### src/rtl/fetch_pkg.sv
// Shared state encoding and default widths for the instruction fetch stage.
package fetch_pkg;

  localparam int unsigned DEF_ADDR_W    = 32;
  localparam int unsigned DEF_DATA_W    = 32;
  localparam int unsigned DEF_BUF_DEPTH = 2;

  typedef enum logic [1:0] {
    ST_IDLE   = 2'd0,
    ST_RUN    = 2'd1,
    ST_SQUASH = 2'd2
  } fetch_state_e;

endpackage

### src/rtl/instruction_fetch_stage_if.sv
// Generator/memory/decoder signals of the fetch stage.
// FETCH_STATS_EN adds the stall/bubble statistics counters.
interface instruction_fetch_stage_if
  import fetch_pkg::*;
#(
  parameter int unsigned ADDR_W = DEF_ADDR_W,
  parameter int unsigned DATA_W = DEF_DATA_W
) ();

  logic [ADDR_W-1:0] PC;
  logic              flush;
  logic              mem_req;
  logic [ADDR_W-1:0] mem_addr;
  logic              mem_ready;
  logic              mem_rvalid;
  logic [DATA_W-1:0] mem_rdata;
  logic              PC_enable;
  logic [DATA_W-1:0] IR;
  logic [ADDR_W-1:0] IR_PC;
  logic              IR_valid;
  logic              dec_ready;
`ifdef FETCH_STATS_EN
  logic [31:0]       stall_cnt;
  logic [31:0]       bubble_cnt;
`endif

  // Fetch stage side.
  modport master (
    input  PC, flush, mem_ready, mem_rvalid, mem_rdata, dec_ready,
`ifdef FETCH_STATS_EN
    output stall_cnt, bubble_cnt,
`endif
    output mem_req, mem_addr, PC_enable, IR, IR_PC, IR_valid
  );

  // Generator, memory and decoder side.
  modport slave (
    output PC, flush, mem_ready, mem_rvalid, mem_rdata, dec_ready,
`ifdef FETCH_STATS_EN
    input  stall_cnt, bubble_cnt,
`endif
    input  mem_req, mem_addr, PC_enable, IR, IR_PC, IR_valid
  );

endinterface

### src/rtl/fetch_skid_buffer.sv
// In-order FIFO holding fetched instructions with their addresses.
// Clear wins over push/pop; push while full is allowed only alongside a pop.
module fetch_skid_buffer
  import fetch_pkg::*;
#(
  parameter  int unsigned DATA_W = DEF_DATA_W,
  parameter  int unsigned ADDR_W = DEF_ADDR_W,
  parameter  int unsigned DEPTH  = DEF_BUF_DEPTH,
  localparam int unsigned PTR_W  = $clog2(DEPTH),
  localparam int unsigned CNT_W  = $clog2(DEPTH) + 1
) (
  input  logic              Clock,
  input  logic              Reset,
  input  logic              push,
  input  logic [DATA_W-1:0] push_data,
  input  logic [ADDR_W-1:0] push_addr,
  input  logic              pop,
  input  logic              clear,
  output logic [CNT_W-1:0]  count,
  output logic              head_valid,
  output logic [DATA_W-1:0] head_data,
  output logic [ADDR_W-1:0] head_addr
);

  logic [DATA_W-1:0] data_q [DEPTH];
  logic [ADDR_W-1:0] addr_q [DEPTH];
  logic [PTR_W-1:0]  wr_ptr_q;
  logic [PTR_W-1:0]  rd_ptr_q;
  logic [CNT_W-1:0]  count_q;
  logic              do_push;
  logic              do_pop;

  assign do_pop  = pop & (count_q != '0);
  assign do_push = push & ((count_q != CNT_W'(DEPTH)) | do_pop);

  // Pointers wrap naturally because DEPTH is a power of two.
  always_ff @(posedge Clock or posedge Reset) begin
    if (Reset) begin
      wr_ptr_q <= '0;
      rd_ptr_q <= '0;
      count_q  <= '0;
      for (int i = 0; i < int'(DEPTH); i++) begin
        data_q[i] <= '0;
        addr_q[i] <= '0;
      end
    end else if (clear) begin
      wr_ptr_q <= '0;
      rd_ptr_q <= '0;
      count_q  <= '0;
    end else begin
      if (do_push) begin
        data_q[wr_ptr_q] <= push_data;
        addr_q[wr_ptr_q] <= push_addr;
        wr_ptr_q         <= wr_ptr_q + PTR_W'(1);
      end
      if (do_pop) begin
        rd_ptr_q <= rd_ptr_q + PTR_W'(1);
      end
      count_q <= count_q + CNT_W'(do_push) - CNT_W'(do_pop);
    end
  end

  assign count      = count_q;
  assign head_valid = (count_q != '0);
  assign head_data  = data_q[rd_ptr_q];
  assign head_addr  = addr_q[rd_ptr_q];

endmodule

### src/rtl/instruction_fetch_stage.sv
// Fetch stage: issues one outstanding fetch at a time, buffers responses and
// squashes in-flight fetches on redirect. FETCH_STATS_EN adds stall/bubble counters.
module instruction_fetch_stage
  import fetch_pkg::*;
#(
  parameter int unsigned ADDR_W    = DEF_ADDR_W,
  parameter int unsigned DATA_W    = DEF_DATA_W,
  parameter int unsigned BUF_DEPTH = DEF_BUF_DEPTH
) (
  input  logic                       Clock,
  input  logic                       Reset,
  instruction_fetch_stage_if.master  bus
);

  localparam int unsigned CNT_W = $clog2(BUF_DEPTH) + 1;
  localparam int unsigned CMP_W = CNT_W + 1;

  fetch_state_e      state_q;
  logic              outstanding_q;
  logic [ADDR_W-1:0] inflight_addr_q;
  logic [CNT_W-1:0]  buf_count;
  logic              head_valid;
  logic [DATA_W-1:0] head_data;
  logic [ADDR_W-1:0] head_addr;
  logic              pop_c;
  logic              push_c;
  logic              req_c;
  logic              accept_c;

  // Request only if the reply is guaranteed a free slot after this cycle's pop.
  always_comb begin
    pop_c  = head_valid & bus.dec_ready;
    push_c = (state_q == ST_RUN) & bus.mem_rvalid & outstanding_q & ~bus.flush;
    req_c  = 1'b0;
    if ((state_q == ST_RUN) && !bus.flush && (!outstanding_q || bus.mem_rvalid)) begin
      req_c = (CMP_W'(buf_count) + CMP_W'(outstanding_q)) <
              (CMP_W'(BUF_DEPTH) + CMP_W'(pop_c));
    end
    accept_c = req_c & bus.mem_ready;
  end

  assign bus.mem_req   = req_c;
  assign bus.mem_addr  = bus.PC;
  assign bus.PC_enable = accept_c;

  // State machine and outstanding-request tracking.
  always_ff @(posedge Clock or posedge Reset) begin
    if (Reset) begin
      state_q         <= ST_IDLE;
      outstanding_q   <= 1'b0;
      inflight_addr_q <= '0;
    end else begin
      unique case (state_q)
        ST_IDLE:   state_q <= ST_RUN;
        ST_RUN:    state_q <= ST_RUN;
        ST_SQUASH: if (bus.mem_rvalid) state_q <= ST_RUN;
        default:   state_q <= ST_IDLE;
      endcase
      if (bus.flush) begin
        state_q       <= (outstanding_q && !bus.mem_rvalid) ? ST_SQUASH : ST_RUN;
        outstanding_q <= outstanding_q & ~bus.mem_rvalid;
      end else if (accept_c) begin
        outstanding_q   <= 1'b1;
        inflight_addr_q <= bus.mem_addr;
      end else if (bus.mem_rvalid) begin
        outstanding_q <= 1'b0;
      end
    end
  end

  fetch_skid_buffer #(
    .DATA_W (DATA_W),
    .ADDR_W (ADDR_W),
    .DEPTH  (BUF_DEPTH)
  ) u_buf (
    .Clock      (Clock),
    .Reset      (Reset),
    .push       (push_c),
    .push_data  (bus.mem_rdata),
    .push_addr  (inflight_addr_q),
    .pop        (pop_c),
    .clear      (bus.flush),
    .count      (buf_count),
    .head_valid (head_valid),
    .head_data  (head_data),
    .head_addr  (head_addr)
  );

  assign bus.IR       = head_data;
  assign bus.IR_PC    = head_addr;
  assign bus.IR_valid = head_valid;

`ifdef FETCH_STATS_EN
  logic [31:0] stall_cnt_q;
  logic [31:0] bubble_cnt_q;

  // Saturating decoder stall and fetch bubble counters.
  always_ff @(posedge Clock or posedge Reset) begin
    if (Reset) begin
      stall_cnt_q  <= '0;
      bubble_cnt_q <= '0;
    end else begin
      if (head_valid && !bus.dec_ready && (stall_cnt_q != '1)) begin
        stall_cnt_q <= stall_cnt_q + 32'd1;
      end
      if (bus.dec_ready && !head_valid && (state_q == ST_RUN) && (bubble_cnt_q != '1)) begin
        bubble_cnt_q <= bubble_cnt_q + 32'd1;
      end
    end
  end

  assign bus.stall_cnt  = stall_cnt_q;
  assign bus.bubble_cnt = bubble_cnt_q;
`endif

endmodule
### src/flat_wrapper.sv
// flat-port wrapper written by rule: the top's interface ports become plain ports
module instruction_fetch_stage_flat import fetch_pkg::*;
#(
  parameter int unsigned ADDR_W    = DEF_ADDR_W,
  parameter int unsigned DATA_W    = DEF_DATA_W,
  parameter int unsigned BUF_DEPTH = DEF_BUF_DEPTH
)
  (Clock, Reset, bus_PC, bus_flush, bus_mem_ready, bus_mem_rvalid, bus_mem_rdata, bus_dec_ready, bus_mem_req, bus_mem_addr, bus_PC_enable, bus_IR, bus_IR_PC, bus_IR_valid);
  instruction_fetch_stage_if #(.ADDR_W(ADDR_W), .DATA_W(DATA_W)) bus_i ();
  input  logic Clock;
  input  logic Reset;
  input wire logic [$bits(bus_i.PC)-1:0] bus_PC;
  input wire logic [$bits(bus_i.flush)-1:0] bus_flush;
  input wire logic [$bits(bus_i.mem_ready)-1:0] bus_mem_ready;
  input wire logic [$bits(bus_i.mem_rvalid)-1:0] bus_mem_rvalid;
  input wire logic [$bits(bus_i.mem_rdata)-1:0] bus_mem_rdata;
  input wire logic [$bits(bus_i.dec_ready)-1:0] bus_dec_ready;
  output wire logic [$bits(bus_i.mem_req)-1:0] bus_mem_req;
  output wire logic [$bits(bus_i.mem_addr)-1:0] bus_mem_addr;
  output wire logic [$bits(bus_i.PC_enable)-1:0] bus_PC_enable;
  output wire logic [$bits(bus_i.IR)-1:0] bus_IR;
  output wire logic [$bits(bus_i.IR_PC)-1:0] bus_IR_PC;
  output wire logic [$bits(bus_i.IR_valid)-1:0] bus_IR_valid;
  assign bus_i.PC = bus_PC;
  assign bus_i.flush = bus_flush;
  assign bus_i.mem_ready = bus_mem_ready;
  assign bus_i.mem_rvalid = bus_mem_rvalid;
  assign bus_i.mem_rdata = bus_mem_rdata;
  assign bus_i.dec_ready = bus_dec_ready;
  assign bus_mem_req = bus_i.mem_req;
  assign bus_mem_addr = bus_i.mem_addr;
  assign bus_PC_enable = bus_i.PC_enable;
  assign bus_IR = bus_i.IR;
  assign bus_IR_PC = bus_i.IR_PC;
  assign bus_IR_valid = bus_i.IR_valid;
  instruction_fetch_stage #(.ADDR_W(ADDR_W), .DATA_W(DATA_W), .BUF_DEPTH(BUF_DEPTH)) u_core (.Clock(Clock), .Reset(Reset), .bus(bus_i));
endmodule
### config.mk
export PLATFORM = ihp-sg13g2
export DESIGN_NAME = instruction_fetch_stage_flat
export DESIGN_NICKNAME = d
export VERILOG_FILES = /design/src/rtl/fetch_pkg.sv /design/src/rtl/instruction_fetch_stage_if.sv /design/src/rtl/fetch_skid_buffer.sv /design/src/rtl/instruction_fetch_stage.sv /design/src/flat_wrapper.sv
export SDC_FILE = /design/constraint.sdc
export NUM_CORES = 1
export LEC_CHECK = 0
export ABC_AREA = 1
export BUFFER_PORTS_ARGS = -buffer_cell sg13g2_buf_2
export CORE_ASPECT_RATIO = 1.1
export CORE_MARGIN = 20
export CORE_UTILIZATION = 50
export CTS_CLUSTER_DIAMETER = 200
export DETAILED_ROUTE_END_ITERATION = 10
export MAX_ROUTING_LAYER = Metal4
export PLACE_DENSITY = 0.75
export SLEW_MARGIN = 20
export SYNTH_ARGS = -nofsm -noshare
export SYNTH_HDL_FRONTEND = slang
export SYNTH_SLANG_ARGS = --single-unit
### constraint.sdc
create_clock -name Clock -period 3.7 [get_ports Clock]
set_input_delay 0.185 -clock Clock [delete_from_list [all_inputs] [get_ports Clock]]
set_output_delay 0.185 -clock Clock [all_outputs]
set_load 0.1 [all_outputs]
==> flow_summary.toml, run 1 <==
[die]
rows = 45
die-width_um = 199
die_area_um2 = 42800
start_util = 0.515
die_h_um = 215
num_tap_cells = 0
io_pins = 169
fp.coreArea_um2 = 27000

[timing]
maxSlewHeadroom = 0.897
setup_viol = 0
fin_skew_ps = 12.4
post-route-min-period_ps = 1990
drv_slew = 0
drv_fanout = 1
finalCritPeriodShare = 0.538
fin_setup_tns_ps = 0
final_hold_viol_count = 0
worstMarginPinSlew_ps = 258
rsz0062_at_grt = "no"
fmax_mhz = 502

[logic_synthesis]
synth_top_area_share = 0.588
synth_seq_cells = 167
synth_nets = 808
syn_inst = 738
yosys_warnings = 1
synth.avg_cell_area_um2 = 18.9
yosys.area.top_type = "dfrbpq_1"
ys_seq_area_frac = 0.588
ys_types = 23
syn_area_um2 = 13900
ys_top_cells_by_area = "dfrbpq_1 (59%), o21ai_1 (8.5%), mux2_1 (8.3%)"

[layout]
multiInputGateArea_um2 = 4140
fin_nets = 1089
fill_cells = 1300
fin_area_um2 = 17200
diodes = 0
regArea_um2 = 8180
syn_to_final_growth_pct = 24.0
drive_gt1_frac = 0.222

[pwr]
p_per_area_nw_per_um2 = 459
irDropWorstVdd_mv = 9.51
p_leak_nw = 748

[drt]
ant_nets = 0
wl_per_cell_um = 24.9
metal2_length_um = 14500
wl_um = 25500
dr_total_vias = 5609
avgViaCountPerCell = 5.48
first_iter_violations = 187
firstDrtPassIters = 4
wl_metal3_um = 10800
wl_metal4_um = 238
drc = 0

[grt]
antenna_found_initial = 0
overflow = 0
grt_pass1_wl_um = 39700
grt_max_degree = 17
first_global_vias = 5997
track_usage = 0.111

[critical_path]
crit_required_ps = 3510
r2r_cells = 11
r2r_slack_ps = 2020
r2r-end = "u_core.u_buf.addr_q[58]"
cp-endpoint = "bus_IR_PC[15]"
critical_path_class = "reg -> out"
startpoint_type = "register"
critPathMaxFanout = 8
setup.worst_path.end_class = "primary output"
crit_start = "u_core.u_buf.rd_ptr_q"
reg2reg_from = "u_core.u_buf.count[1]"
cp.arrival_ps = 1810

[clocking]
cts_tree = "done"
ctsLongestPathBuffers = 3
cts.sinks = 167
cts_made_buffers = 49
cts.reportedPaths.clkPinSlew_ps = 30
cts_root_buf = "buf_8"
insertion_delay_ps = 380
ctsHtreeMaxLevel = 5

[place]
io_buffers = 168
placedInstanceArea_um2 = 14900
routabilityCongestion = 0.688
place_hpwl_um = 18900

[min_path]
min_path_type = "in -> reg"

[run_status]
status = "complete, but fails checks"
violations = "fanout limit"

[flow_run]
maxCapViolations = 0
Yosys cell counts:
master	number
dfrbpq_1	167
nand2_1	139
o21ai_1	131
inv_1	71
mux2_1	64
a21oi_1	35
buf_1	35
nor2_1	34
buf_4	18
buf_16	11
buf_2	7
buf_8	5
nand2_2	5
nand3_1	4
nor2_2	2
nor2b_1	2
xnor2_1	2
a21oi_2	1
inv_4	1
nand2b_1	1
nand2b_2	1
nor3_1	1
nor4_1	1
logic make-up (layout without fill, tap and decap cells):
logic type	after synthesis	count (layout)	synth area share
and+or+nand+nor	190	190	0.103
muxes	64	64	0.0835
AOI/OAI and AO/OA	167	167	0.109
xor gates and xnor gates	2	2	0.00209
buffers and inverters	148	434	0.114
DFF	167	167	0.588
per-stage QoR:
| stage | cells | setup slack [ps] | utilization | hold WS, ps | power (mW) |
|---|---|---|---|---|---|
| detailed placement | 917 | 1990 | 0.550 | 281 | 6.05 |
| CTS | 1018 | 1650 | 0.635 | 0.111 | 7.96 |
| global route | 1024 | 1530 | 0.638 | 1.33 | 8.21 |
| finish | 1024 | 1710 | 0.638 | 18.7 | 7.91 |
| global placement | 917 | 2060 | 0.550 | 277 | 6.01 |
| floorplan | 738 | 467 | - | 244 | 5.56 |
worst min path at each step:
stage / startpoint / endpoint / slack [ps] / cells after the start
floorplan: bus_flush / u_core.u_buf.count[0] / 240 / 1
global placement: u_core.u_buf.data_q[19] / u_core.u_buf.data_q[19] / 280 / 2
detailed placement: u_core.u_buf.data_q[38] / u_core.u_buf.data_q[38] / 280 / 2
CTS: bus_PC[27] / u_core.inflight_addr_q[27] / 0.1 / 3
global route: bus_PC[19] / u_core.inflight_addr_q[19] / 1 / 3
finish: bus_PC[19] / u_core.inflight_addr_q[19] / 20 / 3
worst max-delay path, stage by stage (launching register included):
cell      delay (ps)
dfrbpq_1         260
buf_1            210
buf_1            230
buf_1            280
mux2_1           230
buf_2            200
power by group:
part           switching [mW]  internal, mW
combinational            1.92         0.666
sequential              0.186          3.28
clock                   0.579          1.29
total                    2.68          5.23
layer usage:
layer,share of wire,up-vias,GRT usage
Metal2,0.57,2490,0.210
Metal5,0,-,-
Metal1,-,3068,-
Metal3,0.42,51,0.121
Metal4,0.0094,0,0
sequential cells by signal, summed over array words and instances, names as in the netlist:
name	cells
u_core.inflight_addr_q	32
u_core.outstanding_q	1
u_core.state_q	2
u_core.u_buf.addr_q	64
u_core.u_buf.count	2
u_core.u_buf.data_q	64
u_core.u_buf.rd_ptr_q	1
u_core.u_buf.wr_ptr_q	1
final cells by class:
type	count	share of cell area
clock buffer	49	0.0872
clock inverter	7	0.00221
inverter	72	0.0230
multi-input combinational	423	0.240
sequential	167	0.474
timing repair buffer	306	0.173
cell usage in the layout, fill, tap and decap left out, drive strengths merged:
cell type / count
buf: 304
dfrbpq: 167
nand2: 144
o21ai: 131
inv: 79
mux2: 64
dlygate4sd3: 51
a21oi: 36
nor2: 36
nand3: 4
nor2b: 2
xnor2: 2
nand2b: 2
nor4: 1
nor3: 1
what timing repair did:
action | in CTS | in global routing
setup buffers | 0 | 0
resized for setup | 0 | 0
hold buffers | 45 | 6
hold endpoints to repair | 57 | 8
No activity file was read; power rests on OpenSTA's default activity.
==> inputs of run 2 (changes only) <==
Settings changed: ABC_AREA 1 to 0, PLACE_DENSITY 0.75 to 0.79.
Clock period 3.7 ns to 1.7 ns, I/O delays scaled along.
==> run 2 against run 1 <==
Compared with the run above:
- the flow still finishes with violations (fanout limit)
- sequential power increased by 110%
- first-iteration DRC count increased by 16%
- clock skew increased by 14 ps
- power increased by 97%
- die area decreased by 1.7%
- setup slack got worse by 1600 ps
- area after synthesis decreased by 2.0%
- routed wire length increased by 3.1%
- critical path type unchanged
- largest cell class unchanged
- highest routed layer unchanged
==> flow_summary.toml, run 2 <==
[die]
die-width_um = 197
start_util = 0.510
io_pins = 169
die_h_um = 213
num_tap_cells = 0
fp.coreArea_um2 = 26700
die_area_um2 = 42100
rows = 45

[drt]
wl_metal3_um = 11300
first_iter_violations = 217
wl_um = 26200
firstDrtPassIters = 4
wl_per_cell_um = 32.3
wl_metal4_um = 270
ant_nets = 0
drc = 0
avgViaCountPerCell = 5.96
metal2_length_um = 14600
dr_total_vias = 4831

[grt]
antenna_found_initial = 0
grt_pass1_wl_um = 40800
track_usage = 0.118
overflow = 0
grt_max_degree = 17
first_global_vias = 5550

[logic_synthesis]
synth.avg_cell_area_um2 = 26.9
syn_area_um2 = 13600
ys.flop_type = "dfrbpq_1"
yosys.area.top_type = "dfrbpq_1"
syn_inst = 507
synthMostInstantiatedCell = "mux2_1"
ys_types = 28
ys_seq_area_frac = 0.600
ys_top_cells_by_area = "dfrbpq_1 (60%), mux2_1 (30%), buf_1 (2.1%)"
synth_common_cells = "mux2_1 (224), dfrbpq_1 (167), buf_1 (40)"
synth_nets = 577
synth_top_area_share = 0.600
synth_seq_cells = 167
yosys_warnings = 1

[timing]
hold_slack_ps = 79.7
worstMarginPinSlew_ps = 277
post-route-min-period_ps = 1550
drv_fanout = 1
fin_setup_tns_ps = 0
maxSlewHeadroom = 0.890
drv_slew = 0
fin_skew_ps = 26.1
final_hold_viol_count = 0
fmax_mhz = 646
finalCritPeriodShare = 0.911
fin_ws_ps = 151
rsz0062_at_grt = "no"
setup_viol = 0

[layout]
fin_area_um2 = 17600
finalNonFillerCells = 811
fill_cells = 1127
syn_to_final_growth_pct = 28.8
final_common_cell = "mux2_1"
reg.largest.list = "u_core.u_buf.addr_q x64, u_core.u_buf.data_q x64, u_core.inflight_addr_q x32"
mostFrequentLayoutCells = "mux2_1 (224), buf_2 (176), dfrbpq_1 (166)"
diodes = 0
drive_gt1_frac = 0.291
fin_nets = 876

[critical_path]
crit_start = "u_core.u_buf.count[1]"
startpoint_type = "register"
setup.worst_path.end_class = "primary output"
reg2reg_from = "u_core.state_q[1]"
cp.arrival_ps = 1460
critPathMaxFanout = 8
crit_required_ps = 1620
critical_path_class = "reg -> out"

[clocking]
postCtsSetupBuffers = 0
ctsLongestPathBuffers = 3
cts.sinks = 167
cts_made_buffers = 49
cts_tree = "done"
cts_root_buf = "buf_8"
insertion_delay_ps = 390
ctsHtreeMaxLevel = 5
cts.reportedPaths.clkPinSlew_ps = 30

[place]
place_hpwl_um = 19300
dpl.cell_count = 686
placedInstanceArea_um2 = 14900
io_buffers = 168
pre_cts_slack_ps = 282
routabilityCongestion = 0.722

[min_path]
min_path_type = "in -> async"

[pwr]
p_per_area_nw_per_um2 = 888
p_leak_nw = 748
irDropWorstVdd_mv = 7.82

[run_status]
status = "complete, but fails checks"
violations = "fanout limit"

[flow_run]
maxCapViolations = 0
## run 2: changes by cell type after synthesis, sizes merged, moves of 11 or more
cell	before	now
mux2	64	224
nor2	36	7
o21ai	131	6
inv	72	6
a21oi	36	7
nand2	144	2
buf	76	65
## run 2: worst max-delay path: stages, from the launching register on
cell	delay [ps]
dfrbpq_1	210
buf_1	140
nand2b_1	100
a21oi_1	80
o21ai_1	130
buf_8	120
buf_2	130
inv_1	50
buf_4	140
## run 2: repair_timing
| item | in CTS | in global routing |
|---|---|---|
| endpoints found under the hold margin | 101 | 0 |
| hold buffers | 69 | 0 |
| gates resized for setup | 0 | 3 |
| endpoints found under the setup margin | 0 | 4 |
## run 2: routing by layer
metal   vias to the layer above  GRT usage  share of wire
Metal1                     2510          -              -
Metal2                     2265      0.220           0.56
Metal3                       56      0.129           0.43
Metal4                        0          0          0.010
Metal5                        -          -              0
## run 2: stage by stage
stage,power [mW],util
after global placement,11.4,0.557
after detailed placement,11.5,0.557
after global routing,16.1,0.657
after floorplan,10.5,-
after CTS,15.6,0.657
final,15.6,0.657
## run 2: report_power, final
group	internal, mW	switching [mW]	total (mW)
registers	6.72	0.392	7.11
logic	1.33	3.06	4.39
clock network	2.80	1.28	4.08
total	10.9	4.73	15.6
## run 2: cell families after synthesis
family,synth area share
XOR/XNOR,0.00213
AND/OR/NAND/NOR,0.0201
buffers and inverters,0.0688
flip-flops,0.600
multiplexers,0.298
AO/OA/AOI/OAI,0.0105
## run 2: cell type report
cell class                 instances  area [um2]  area share
sequential                       167        8180       0.466
timing repair buffer             313        3280       0.187
clock buffer                      49        1500      0.0857
multi-input combinational        269        4510       0.257
inverter                           6        38.1     0.00217
clock inverter                     7        38.1     0.00217
## run 2: final timing paths
kind | to | cells past startpoint | slack, ps
max | bus_PC_enable | 8 | 150
min | u_core.u_buf.addr_q[18] | 3 | 80
max reg2reg | u_core.u_buf.addr_q[43] | 5 | 290
min reg2reg | u_core.u_buf.addr_q[27] | 1 | 310
max in group asynchronous | u_core.inflight_addr_q[25] | 5 | 1110
min in group Clock | u_core.u_buf.data_q[59] | 3 | 260
==> inputs of run 3 (changes only) <==
Settings changed: CORE_ASPECT_RATIO 1.1 to 0.7, GPL_ROUTABILITY_DRIVEN set to 1.
==> run 3 against run 2 <==
Compared with the run above:
- the flow still finishes with violations (fanout limit)
- routed wire length up 3.1%
- combinational power about the same
- cell count decreased by 0.49%
- global-route usage is 0.057 points lower
- via count is 0.77% lower
- clock power is essentially flat
- power rose by 0.16%
- critical path type unchanged
- largest cell class unchanged
==> flow_summary.toml, run 3 (synthesis results as in run 2) <==
[pwr]
seqPwrFrac = 0.457
pwr-share-comb = 0.282
irDropWorstVdd_mv = 9.86
internal-power_mw = 10.9
clkPwrFrac = 0.261
p_leak_nw = 707
p_sw_mw = 4.75
power.total_mw = 15.6
p_per_area_nw_per_um2 = 890
swShare = 0.305

[die]
fp.coreArea_um2 = 26000
io_pins = 169
die_area_um2 = 42300
rows = 35
start_util = 0.523
num_tap_cells = 0
die-width_um = 237
die_h_um = 178

[clocking]
cts_tree = "done"
cts_root_buf = "buf_8"
ctsHtreeMaxLevel = 5
insertion_delay_ps = 370
cts_made_buffers = 49
cts.sinks = 167
cts.reportedPaths.clkPinSlew_ps = 30
ctsLongestPathBuffers = 3
cts_resized = 0

[layout]
finalNonFillerCells = 807
diodes = 0
fin_nets = 872
syn_to_final_growth_pct = 28.7
mostFrequentLayoutCells = "mux2_1 (224), buf_2 (179), dfrbpq_1 (167)"
multiInputGateArea_um2 = 4510
final_common_cell = "mux2_1"
fill_cells = 1074
reg.largest.list = "u_core.u_buf.addr_q x64, u_core.u_buf.data_q x64, u_core.inflight_addr_q x32"
drive_gt1_frac = 0.294
regArea_um2 = 8180

[critical_path]
crit_cells = 6
r2r_slack_ps = 190
critPathMaxFanout = 7
critical_path_class = "reg -> out"
path_cells = "nand2b_1 -> a21oi_1 -> o21ai_1 -> buf_1 -> inv_1 -> buf_16"
crit_buf_inv = 3
crit_start = "u_core.outstanding_q"
startpoint_type = "register"
reg2reg_from = "u_core.state_q[1]"
r2r_cells = 6
crit_required_ps = 1620
crit_slowest_cell = "dfrbpq_1"
cp.arrival_ps = 1480
r2r-end = "u_core.u_buf.addr_q[46]"
cp-endpoint = "bus_PC_enable"
cpPeakStageDelay_ps = 240
cp_top_family = "buffers and inverters"
setup.worst_path.end_class = "primary output"

[flow_run]
maxCapViolations = 0

[drt]
ant_nets = 0
highest_layer = "Metal4"
drc = 0
dr_total_vias = 4794
metal2_length_um = 15000
avgViaCountPerCell = 5.94
first_iter_violations = 167
wl_metal3_um = 11900
wl_per_cell_um = 33.5
firstDrtPassIters = 4
wl_um = 27100
wl_metal4_um = 109

[timing]
post-route-min-period_ps = 1570
final_hold_viol_count = 0
fmax_mhz = 637
finalCritPeriodShare = 0.923
fin_skew_ps = 7.37
drv_slew = 0
drv_fanout = 1
setup_viol = 0
fin_setup_tns_ps = 0
worstMarginPinSlew_ps = 332
maxSlewHeadroom = 0.868
rsz0062_at_grt = "no"
fin_ws_ps = 131

[run_status]
violations = "fanout limit"
status = "complete, but fails checks"

[place]
routabilityCongestion = 0.704
place_hpwl_um = 20000
dpl.cell_count = 682
pre_cts_slack_ps = 231
io_buffers = 168

[grt]
grt_pass1_wl_um = 40900
overflow = 0
track_usage = 0.117
first_global_vias = 5466
grt_max_degree = 17
antenna_found_initial = 0

[min_path]
min_path_type = "in -> async"
run 3: changes by cell type in the layout (fill, tap and decap cells not counted):
cell / delta
dfrbpq_1: +1
buf_4: -2
buf_16: +1
dlygate4sd3_1: -1
dfrbpq_2: -1
buf_1: -5
buf_2: +3
run 3: worst min path at each step:
stage          slack [ps]                 endpoint              from  depth (start not counted)
4_1_cts                 4     u_core.outstanding_q     bus_mem_ready                          4
3_3_place_gp          250        u_core.state_q[1]    bus_mem_rvalid                          2
5_1_grt                20   u_core.u_buf.addr_q[0]             Reset                          3
2_1_floorplan         210  u_core.u_buf.data_q[32]  bus_mem_rdata[0]                          1
6_report               40   u_core.u_buf.addr_q[0]             Reset                          3
3_5_place_dp          270        u_core.state_q[1]    bus_mem_rvalid                          2
run 3: worst min-delay path, stage by stage:
cell and delay, ps:
buf_2 70, inv_4 50, buf_8 90
run 3: routing by layer:
| metal | global-route usage | up-vias |
|---|---|---|
| Metal4 | 0 | 0 |
| Metal2 | 0.210 | 2269 |
| Metal5 | - | - |
| Metal3 | 0.136 | 30 |
| Metal1 | - | 2495 |
run 3: cell type report:
cell class,instances,share of cell area
Inverter,6,0.00217
Timing Repair Buffer,309,0.186
Sequential cell,167,0.466
Multi-Input combinational cell,269,0.257
Clock inverter,7,0.00217
Clock buffer,49,0.0857
run 3: stage by stage:
step / hold slack, ps / utilization / instance area, um2
2_1_floorplan: 214 / - / 13600
3_3_place_gp: 254 / 0.572 / 14900
3_5_place_dp: 269 / 0.572 / 14900
4_1_cts: 4.33 / 0.673 / 17500
5_1_grt: 24.3 / 0.674 / 17500
6_report: 35.3 / 0.674 / 17500
run 3: timing repair:
item / 4_1_cts / 5_1_grt
setup endpoints to repair: 0 / 1
endpoints found under the hold margin: 100 / 0
hold buffers: 68 / 0
setup buffers: 0 / 1
run 3: power by group through the flow:
stage	clock network (mW)	registers [mW]	logic, mW
floorplan	0	7.00	3.52
global placement	0	7.12	4.29
detailed placement	0	7.16	4.33
CTS	4.10	7.13	4.45
global route	4.28	7.21	4.59
finish	4.08	7.13	4.40
